**config.mk**
```make
export PLATFORM = asap7
export DESIGN_NAME = uart_rx_cfg
export DESIGN_NICKNAME = d
export VERILOG_FILES = /design/src/rtl/uart_rx_cfg.sv
export SDC_FILE = /design/constraint.sdc
export NUM_CORES = 1
export LEC_CHECK = 0
export BUFFER_PORTS_ARGS = -buffer_cell BUFx4_ASAP7_75t_R
export CAP_MARGIN = 5
export CORE_UTILIZATION = 50
export CORNER = WC
export CTS_CLUSTER_DIAMETER = 8
export DETAILED_ROUTE_END_ITERATION = 10
export PLACE_DENSITY = 0.81
export SKIP_CTS_REPAIR_TIMING = 1
export SLEW_MARGIN = 20
export SYNTH_ARGS = -nofsm -noshare
export SYNTH_HDL_FRONTEND = slang
export SYNTH_SLANG_ARGS = --single-unit
```
**constraint.sdc**
```tcl
# times in ps, capacitances in fF
create_clock -name sclk -period 620 [get_ports sclk]
set_input_delay 124 -clock sclk [delete_from_list [all_inputs] [get_ports sclk]]
set_output_delay 124 -clock sclk [all_outputs]
set_load 5 [all_outputs]
```
**src/rtl/uart_rx_cfg.sv**
```systemverilog
// Configurable UART receiver: synchronised line, mid-bit sampling, optional parity,
// 1 or 2 stop bits, framing and line-break detection with a single-cycle completion pulse.
module uart_rx_cfg #(
  parameter int unsigned CLK_DIV    = 5208,
  parameter int unsigned DATA_BITS  = 8,
  parameter int unsigned PARITY_EN  = 0,
  parameter int unsigned PARITY_ODD = 0,
  parameter int unsigned STOP_BITS  = 1
) (
  input  logic                 sclk,
  input  logic                 s_rst,
  input  logic                 rs232_rx,
  output logic [DATA_BITS-1:0] rx_data,
  output logic                 po_flag,
  output logic                 parity_err,
  output logic                 frame_err,
  output logic                 break_det
);

  localparam int unsigned     CntW     = $clog2(CLK_DIV);
  localparam logic [CntW-1:0] CntHalf  = CntW'(CLK_DIV / 2 - 1);
  localparam logic [CntW-1:0] CntFull  = CntW'(CLK_DIV - 1);
  localparam logic [3:0]      BitLast  = 4'(DATA_BITS - 1);
  localparam logic            StopLast = 1'(STOP_BITS - 1);
  localparam logic            ParEn    = (PARITY_EN != 0);
  localparam logic            ParOdd   = (PARITY_ODD != 0);

`ifndef SYNTHESIS
  if (CLK_DIV < 8) begin : g_bad_clk_div
    $error("uart_rx_cfg: CLK_DIV must be >= 8");
  end
  if (DATA_BITS < 5 || DATA_BITS > 9) begin : g_bad_data_bits
    $error("uart_rx_cfg: DATA_BITS must be 5..9");
  end
  if (STOP_BITS < 1 || STOP_BITS > 2) begin : g_bad_stop_bits
    $error("uart_rx_cfg: STOP_BITS must be 1 or 2");
  end
  if (PARITY_EN > 1 || PARITY_ODD > 1) begin : g_bad_parity
    $error("uart_rx_cfg: PARITY_EN and PARITY_ODD must be 0 or 1");
  end
`endif

  typedef enum logic [2:0] {
    StIdle,
    StStart,
    StData,
    StParity,
    StStop,
    StBrkWait
  } state_e;

  // Synchroniser plus one extra stage for falling-edge detection; all idle high.
  logic rx_meta_q, rx_sync_q, rx_prev_q;

  always_ff @(posedge sclk or posedge s_rst) begin
    if (s_rst) begin
      rx_meta_q <= 1'b1;
      rx_sync_q <= 1'b1;
      rx_prev_q <= 1'b1;
    end else begin
      rx_meta_q <= rs232_rx;
      rx_sync_q <= rx_meta_q;
      rx_prev_q <= rx_sync_q;
    end
  end

  state_e               state_q;
  logic [CntW-1:0]      cnt_q;
  logic [3:0]           bit_cnt_q;
  logic                 stop_cnt_q;
  logic [DATA_BITS-1:0] shift_q;
  logic                 par_bit_q;
  logic                 stop_low_q;
  logic                 stop0_low_q;

  logic fall_edge, tick, stop_bad, first_stop_low, is_break, par_bad;

  always_comb begin
    fall_edge      = ~rx_sync_q & rx_prev_q;
    tick           = (state_q == StStart) ? (cnt_q == CntHalf) : (cnt_q == CntFull);
    // Values below are only consumed at the final stop sample, so they fold in the live sample.
    stop_bad       = stop_low_q | ~rx_sync_q;
    first_stop_low = (stop_cnt_q == 1'b0) ? ~rx_sync_q : stop0_low_q;
    is_break       = (shift_q == '0) && !(ParEn && par_bit_q) && first_stop_low;
    par_bad        = ParEn && ((^shift_q ^ par_bit_q) != ParOdd);
  end

  always_ff @(posedge sclk or posedge s_rst) begin
    if (s_rst) begin
      state_q     <= StIdle;
      cnt_q       <= '0;
      bit_cnt_q   <= '0;
      stop_cnt_q  <= 1'b0;
      shift_q     <= '0;
      par_bit_q   <= 1'b0;
      stop_low_q  <= 1'b0;
      stop0_low_q <= 1'b0;
      rx_data     <= '0;
      po_flag     <= 1'b0;
      parity_err  <= 1'b0;
      frame_err   <= 1'b0;
      break_det   <= 1'b0;
    end else begin
      po_flag <= 1'b0;
      case (state_q)
        StIdle: begin
          if (fall_edge) begin
            state_q <= StStart;
            cnt_q   <= '0;
          end
        end
        StStart: begin
          if (tick) begin
            cnt_q     <= '0;
            bit_cnt_q <= '0;
            state_q   <= rx_sync_q ? StIdle : StData;
          end else begin
            cnt_q <= cnt_q + CntW'(1);
          end
        end
        StData: begin
          if (tick) begin
            cnt_q   <= '0;
            shift_q <= {rx_sync_q, shift_q[DATA_BITS-1:1]};
            if (bit_cnt_q == BitLast) begin
              bit_cnt_q   <= '0;
              stop_cnt_q  <= 1'b0;
              stop_low_q  <= 1'b0;
              stop0_low_q <= 1'b0;
              par_bit_q   <= 1'b0;
              state_q     <= ParEn ? StParity : StStop;
            end else begin
              bit_cnt_q <= bit_cnt_q + 4'd1;
            end
          end else begin
            cnt_q <= cnt_q + CntW'(1);
          end
        end
        StParity: begin
          if (tick) begin
            cnt_q     <= '0;
            par_bit_q <= rx_sync_q;
            state_q   <= StStop;
          end else begin
            cnt_q <= cnt_q + CntW'(1);
          end
        end
        StStop: begin
          if (tick) begin
            cnt_q <= '0;
            if (stop_cnt_q == StopLast) begin
              // Leave mid-stop-bit so a back-to-back start edge is not missed.
              po_flag    <= 1'b1;
              rx_data    <= shift_q;
              parity_err <= par_bad;
              frame_err  <= stop_bad;
              break_det  <= is_break;
              state_q    <= is_break ? StBrkWait : StIdle;
            end else begin
              stop_cnt_q  <= 1'b1;
              stop_low_q  <= ~rx_sync_q;
              stop0_low_q <= ~rx_sync_q;
            end
          end else begin
            cnt_q <= cnt_q + CntW'(1);
          end
        end
        StBrkWait: begin
          if (rx_sync_q) state_q <= StIdle;
        end
        default: state_q <= StIdle;
      endcase
    end
  end

endmodule

```
* Word level (Yosys, flattened, before mapping)
Cells that the tools add are included.
** Cells by class
- Bitwise operators :: 4
- Add/subtract/negate cells :: 2
- Reductions and logical operators :: 14
- Equality and inequality tests :: 17
- Mux-type cells :: 31
** Operator list (count)
- 2-to-1 mux 3 bit :: 9
- 2-to-1 mux 13 bit :: 2
- case mux 13 bit (2 select lines) :: 1
- inequality test 2 bit, second input constant :: 9
- case mux 3 bit (6 select lines) :: 1
- adder 13 x 1 -> 13 bit, second input constant :: 1
- == test 13 x 12 -> 1 bit, second input constant :: 1
- == test 13 bit, second input constant :: 1
- 2-to-1 mux 4 bit :: 3
- 2-to-1 mux 1 bit :: 11
- zero test 8 bit :: 1
- case mux 4 bit (2 select lines) :: 1
- AND reduction 8 bit :: 1
- == test 3 x 2 -> 1 bit, second input constant :: 2
- == test 3 bit, second input constant :: 2
- AND reduction 3 bit :: 2
- nonzero test 2 bit :: 3
- AND reduction 5 bit :: 1
- adder 4 x 1 -> 4 bit, second input constant :: 1
- == test 4 x 3 -> 1 bit, second input constant :: 1
- case mux 1 bit (2 select lines) :: 2
- AND reduction 2 bit :: 2
- AND reduction 4 bit :: 1
- OR reduction 4 bit :: 1
- 7 further kinds :: 8
** Word-level totals
- Register bits after elaboration :: 44
- Output and inout port bits :: 12

* Depth between registers and ports, before layout
Gate-level depths: netlist (run 1).
- Word-level depth :: 7
- Depth in mapped cells :: 8
- Mapped depth without buffers :: 6

* Worst setup path after synthesis (run 1)
No wires, ideal clock.
- Path kind :: reg2reg
- Start :: reg cnt_q[2]
- End :: reg bit_cnt_q[1]
- Cell stages (with the launch flop) :: 8
- Path slack :: 90.3 ps
- Period minus slack after synthesis :: 529.7 ps
- Data arrival time :: 493.3 ps
- Cells stage by stage :: DFFASRHQNx1 -> OR3x1 -> OR5x1 -> AND2x2 -> OR3x2 -> BUFx6f -> OR5x1 -> NAND2x2
** Between the ends
- Word-level cells in the longest chain between the ends :: 4
** RTL lines
- start, declared :: line 68 : logic [CntW-1:0] cnt_q;
- start signal, assigned :: line 118 : cnt_q <= cnt_q + CntW'(1);
- start signal, assigned :: line 136 : cnt_q <= cnt_q + CntW'(1);
- start signal, assigned :: line 145 : cnt_q <= cnt_q + CntW'(1);
- == test 13 bit or == test 13 x 12 -> 1 bit (tied branches) :: line 80 : tick = (state_q == StStart) ? (cnt_q == CntHalf) : (cnt_q == CntFull);
- 2-to-1 mux 1 bit * :: line 80
- inequality test 2 bit (no source line)
- AND reduction 3 bit (no source line) *
- end signal, assigned :: line 133 : bit_cnt_q <= bit_cnt_q + 4'd1;
- end, declared :: line 69 : logic [3:0] bit_cnt_q;
Every way passes the cells marked *; elsewhere a longest branch is shown, timed or not.
A chain may end at the register's enable or synchronous reset.

* Worst setup path in the final report (run 1)
- Start :: reg state_q[1]
- End :: reg cnt_q[4]
** Between the ends
- Word-level cells in the longest chain between the ends :: 4
** RTL lines
- start, declared :: line 67 : state_e state_q;
- start signal, assigned :: line 90 : state_q <= StIdle;
- start signal, assigned :: line 108 : state_q <= StStart;
- start signal, assigned :: line 116 : state_q <= rx_sync_q ? StIdle : StData;
- == test 3 x 1 -> 1 bit (tied with other cells) :: line 80, 105
- 2-to-1 mux 1 bit or OR reduction 4 bit (tied branches)
- 2-to-1 mux 13 bit or nonzero test 2 bit (tied branches)
- case mux 13 bit (2 select lines) or AND reduction 2 bit (tied branches)
Several ways; a longest one is shown, not always the timed one.

==> run summary, run 1 <==
status: finished clean
minimum hold slack: 43.5 ps
pre-CTS WS: 87.0 ps
sequential share of power: 39.6%
Synth Instances: 219
FILL cells: 340
FF+latch count, synth: 43
RSZ-0062 raised after global routing: false
Syn-to-layout area delta: 15.3%
clock slew at reported path FFs: 56 ps
WP data required: 676 ps
vias per cell: 6.15
Sw Share: 41.1%
Post-DP HPWL: 377 um
post-layout instance area: 37.9 um2
CTS tree: built
library cell with the largest summed area after synthesis: DFFASRHQNx1
Die H: 10.1 um
crit end category: flop
Syn Area/Cell: 0.150 um2
LEAKAGE: 0.373 uW
peak supply drop: 1800 uV
CTS HTree Levels: 2
Root Buffer: BUFx2
Most common cell on crit path: AND2x2
final setup margin: 76.9 ps
GRT Overall Usage: 6.55%
capturing point of the worst reg2reg path: cnt_q[4]
I/O pins: 15
Post-DP Area: 37.1 um2
Min-Delay Path Class: input port to flop
Reg-to-Reg Start: state_q[1]
commonest non-fill, non-tap cells in the layout: DFFASRHQNx1, TIEHIx1, INVx1, AND2x2, AOI21x1
Fin. Hold Viols: 0
min Tclk post-route: 543 ps
DRC Markers: 0
post-synth cell types: 33
max incr delay on CP: 146 ps
Starting Density: 52.1%
largest net degree at the start of global routing: 24
row count: 29
fmax: 1.84 GHz
Slew Limit Fails: 0
die area: 102 um2
Worst Skew: 9.90 ps
non-filler cells in the finished layout: 334
ys async rst share: 100%
vias in the first global route: 1954
relative slew slack: 48.1%
GP Congestion: 0.528
drt pass-1 iters: 3
HP Start: rs232_rx
CP arrival: 599 ps
GR Overflow Total: 0
largest cells by area after synthesis: DFFASRHQNx1, AND2x2, AOI21x1, INVx1, OR3x1
Hold Path Stages: 1
final setup violation count: 0
Longest Clk Path Bufs: 2
drt initial violations: 57
I/O Buffers: 13
layout cell share with drive strength beyond 1: 29.7%
Worst-Margin Slew: 166 ps
Cell Count Post-Placement: 326
clock share of power: 14.5%
Post-Syn Area: 32.8 um2
CP Class: flop to flop
Vias: 2055
R2R Setup Slk: 77 ps
Max Cap Viol: 0
Routed wire per std cell: 1.49 um
Seq/Total Area, Yosys: 49.6%
combinational power share: 45.9%
crit path buf inv count: 0
Ant. Diodes: 0
Reg2Reg Depth: 6
cell family with most CP delay: simple AND/OR/NAND/NOR gates
core area: 63.0 um2
Synth top area share: 49.6%
drt total wl: 498 um
Post-Route Setup TNS: 0 ps
Num CTS Buffers: 5
Slowest cell on crit path: DFFASRHQNx1
Clock Latency Late Sink: 84 ps
CTS sink cnt: 43
Worst Hold End: rx_meta_q
predominant post-synthesis flop cell: DFFASRHQNx1
final worst-path cycle share: 87.6%
Layout Nets: 278
cells along the critical path: AND2x2 > OA211x2 > OR4x1 > OR3x1 > XOR2x2 > AND2x2
die width: 10.1 um
CP Launch Type: flop
Routed Antenna Nets: 0
YS warnings: 1
Net Switching: 96.3 uW
first-pass GRT wire length: 858 um
internal power: 138 uW
Worst Path Max Fanout: 9
cell area power density: 6190 nW/um2
-- per-layer routing --
| layer | global-route usage, % | wire, um |
|---|---|---|
| M2 | 14.4 | 192 |
| M3 | 13.6 | 259 |
| M4 | 2.11 | 34 |
| M5 | 1.94 | 11 |
| M6 | 0 | 0 |
| M7 | 0 | 0 |
-- Yosys cell counts (4+ instances only) --
| cell | instances |
|---|---|
| NAND2x1 | 5 |
| INVx1 | 28 |
| OR4x1 | 9 |
| OA21x2 | 6 |
| AND2x2 | 27 |
| OA211x2 | 5 |
| AND3x1 | 9 |
| DFFASRHQNx1 | 43 |
| XOR2x2 | 6 |
| OR3x1 | 12 |
| BUFx2 | 7 |
| AOI21x1 | 17 |
| AO21x1 | 5 |
| OAI21x1 | 8 |
| AND4x1 | 4 |
-- worst reg2reg max path: stages, from the launching register on --
cell	delay, ps
DFFASRHQNx1	146
AND2x2	67
OA211x2	66
OR4x1	88
OR3x1	67
XOR2x2	56
AND2x2	28
-- cell type report --
cell class | count | area, um2 | area share, %
timing repair buffer | 17 | 1.62 | 4.27
clock buffer | 7 | 0.642 | 1.69
tie | 44 | 1.92 | 5.08
sequential | 43 | 16.3 | 43.0
clock inverter | 1 | 0.0875 | 0.231
tap | 58 | 1.69 | 4.47
inverter | 29 | 1.30 | 3.43
multi-input combinational | 135 | 14.3 | 37.8
-- how the worst max path moves through the flow --
stage                from      endpoint  slack [ps]  cells past startpoint
3_3_place_gp   state_q[1]      cnt_q[4]          91                      6
3_5_place_dp   state_q[1]  bit_cnt_q[2]          87                      6
6_report       state_q[1]      cnt_q[4]          77                      6
2_1_floorplan    cnt_q[2]  bit_cnt_q[1]          90                      7
5_1_grt        state_q[1]  bit_cnt_q[2]          60                      6
4_1_cts        state_q[1]      cnt_q[4]          76                      6
-- per-stage QoR --
stage / util [%] / total power, uW
finish: 60.1 / 234
global route: 60.1 / 244
CTS: 60.1 / 235
detailed placement: 58.9 / 202
global placement: 58.9 / 200
floorplan: - / 186
-- flip-flops by register name, summed over array words and instances (netlist names) --
signal      cells
cnt_q          13
rx_data         8
shift_q         8
bit_cnt_q       4
state_q         3
break_det       1
frame_err       1
po_flag         1
rx_meta_q       1
rx_prev_q       1
rx_sync_q       1
stop_low_q      1
-- power by group through the flow --
stage               clock, uW  sequential, uW  combinational (uW)
finish                   34.1            92.8                 107
CTS                      34.4            92.8                 108
floorplan                   0            90.1                96.1
global placement            0            94.1                 106
global route             36.5            94.7                 113
detailed placement          0            94.4                 107
-- cells by family after synthesis --
| kind of cell | share of synthesized area [%] |
|---|---|
| buffers and inverters | 6.53 |
| AOI/OAI and AO/OA | 16.9 |
| xor gates and xnor gates | 4.40 |
| other | 0.266 |
| and+or+nand+nor | 22.3 |
| DFF | 49.6 |
Note: power is estimated with default switching activity, not from simulation.
==> run 2, diff against run 1 <==
--- a/config.mk
+++ b/config.mk
@@ -7,11 +7,13 @@
 export LEC_CHECK = 0
 export BUFFER_PORTS_ARGS = -buffer_cell BUFx4_ASAP7_75t_R
 export CAP_MARGIN = 5
+export CELL_PAD_IN_SITES_DETAIL_PLACEMENT = 1
+export CELL_PAD_IN_SITES_GLOBAL_PLACEMENT = 1
 export CORE_UTILIZATION = 50
 export CORNER = WC
 export CTS_CLUSTER_DIAMETER = 8
 export DETAILED_ROUTE_END_ITERATION = 10
-export PLACE_DENSITY = 0.81
+export PLACE_DENSITY = 0.92
 export SKIP_CTS_REPAIR_TIMING = 1
 export SLEW_MARGIN = 20
 export SYNTH_ARGS = -nofsm -noshare
==> run summary, run 2 (same netlist as run 1, synthesis figures left out) <==
largest net degree at the start of global routing: 27
LEAKAGE: 0.373 uW
Slowest cell on crit path: DFFASRHQNx1
cells along the critical path: AND2x2 > OA211x2 > OR4x1 > OR3x1 > XOR2x2 > AND2x2
Critical Path Source: state_q[1]
Most flops, register: cnt_q
Post-DP HPWL: 442 um
M4 WL: 30 um
Reg2Reg Depth: 6
crit path buf inv count: 0
Routed wire per std cell: 1.71 um
Routed Antenna Nets: 0
I/O Buffers: 13
R2R Setup Slk: 74 ps
Longest Clk Path Bufs: 2
post-layout instance area: 37.8 um2
internal power: 138 uW
Reg-to-Reg Start: state_q[1]
capturing point of the worst reg2reg path: cnt_q[4]
final worst-path cycle share: 88.1%
row count: 29
CP arrival: 603 ps
Starting Density: 52.1%
die area: 102 um2
GRT Overall Usage: 7.51%
clock share of power: 14.1%
Worst Skew: 9.90 ps
vias per cell: 6.30
CP Class: flop to flop
vias in the first global route: 2041
CP Depth: 6
die width: 10.1 um
status: finished clean
core area: 63.0 um2
GR Overflow Total: 0
peak supply drop: 1440 uV
Die H: 10.1 um
max incr delay on CP: 147 ps
length of routed wiring on M2: 219 um
cell family with most CP delay: simple AND/OR/NAND/NOR gates
Largest register FFs: 13
Tot Pwr: 236 uW
clock slew at reported path FFs: 52 ps
Critical Path Sink: cnt_q[4]
RSZ-0062 raised after global routing: false
GP Congestion: 0.529
Vias: 2104
drt pass-1 iters: 3
Most common cell on crit path: AND2x2
cell area power density: 6230 nW/um2
first-pass GRT wire length: 972 um
HP Start: rs232_rx
Max Cap Viol: 0
Sw Share: 41.3%
Post-Route Setup TNS: 0 ps
sequential share of power: 39.6%
Syn-to-layout area delta: 15.3%
Root Buffer: BUFx2
layout cell share with drive strength beyond 1: 29.7%
Worst Path Max Fanout: 9
drt initial violations: 54
drt total wl: 572 um
fmax: 1.83 GHz
Net Switching: 97.5 uW
WP data required: 676 ps
Num CTS Buffers: 5
DRC Markers: 0
final setup violation count: 0
I/O pins: 15
Post-DP Area: 37.1 um2
CTS HTree Levels: 2
Fin. Hold Viols: 0
biggest regs: cnt_q x13, rx_data x8, shift_q x8
relative slew slack: 40.7%
CTS sink cnt: 43
Clock Latency Late Sink: 82 ps
Slew Limit Fails: 0
Layout Nets: 278
wire length on M3: 312 um
CP Launch Type: flop
min Tclk post-route: 546 ps
Ant. Diodes: 0
CTS tree: built
Min-Delay Path Class: input port to flop
commonest non-fill, non-tap cells in the layout: DFFASRHQNx1, TIEHIx1, INVx1, AND2x2, AOI21x1
Worst-Margin Slew: 190 ps
combinational power share: 46.3%
crit end category: flop
[run 2: changes by cell type in the layout (fill, tap and decap cells not counted), sizes merged]
cell  previous run  this run
BUF             24        25
INV             30        29
[run 2: routing by layer]
metal / share of wire (%) / track usage [%] / up-vias
M3: 55 / 16.1 / 74
M5: 1.7 / 2.03 / 0
M2: 38 / 16.3 / 1216
M1: - / - / 801
M6: 0 / 0 / 0
M4: 5.2 / 2.11 / 13
M7: 0 / 0 / -
[run 2: metrics by stage]
stage | worst slack [ps] | utilization [%] | cells | hold slack [ps]
2_1_floorplan | 90.3 | - | 261 | 67.2
3_3_place_gp | 84.9 | 58.9 | 326 | 67.4
3_5_place_dp | 79.8 | 58.9 | 326 | 68.5
4_1_cts | 73.1 | 60.1 | 334 | 43.5
5_1_grt | 57.4 | 60.1 | 334 | 36.5
6_report | 73.7 | 60.1 | 334 | 47.4
[run 2: area by class of cell]
type / count / area [um2]
clock buffer: 8 / 0.714
fill: 442 / 25.2
inverter: 29 / 1.30
multi-input combinational: 135 / 14.3
sequential: 43 / 16.3
tap: 58 / 1.69
tie: 44 / 1.92
timing repair buffer: 17 / 1.62
[run 2: how the worst min path moves through the flow]
stage	depth (start not counted)	to
2_1_floorplan	1	rx_sync_q
3_3_place_gp	1	rx_sync_q
3_5_place_dp	1	rx_sync_q
4_1_cts	1	rx_meta_q
5_1_grt	1	rx_meta_q
6_report	1	rx_meta_q
[run 2: power groups by stage]
| stage | Sequential, uW | Combinational [uW] | Clock [uW] |
|---|---|---|---|
| 2_1_floorplan | 90.1 | 96.1 | 0 |
| 3_3_place_gp | 94.2 | 106 | 0 |
| 3_5_place_dp | 94.9 | 109 | 0 |
| 4_1_cts | 93.3 | 109 | 33.9 |
| 5_1_grt | 94.8 | 114 | 35.9 |
| 6_report | 93.4 | 109 | 33.3 |
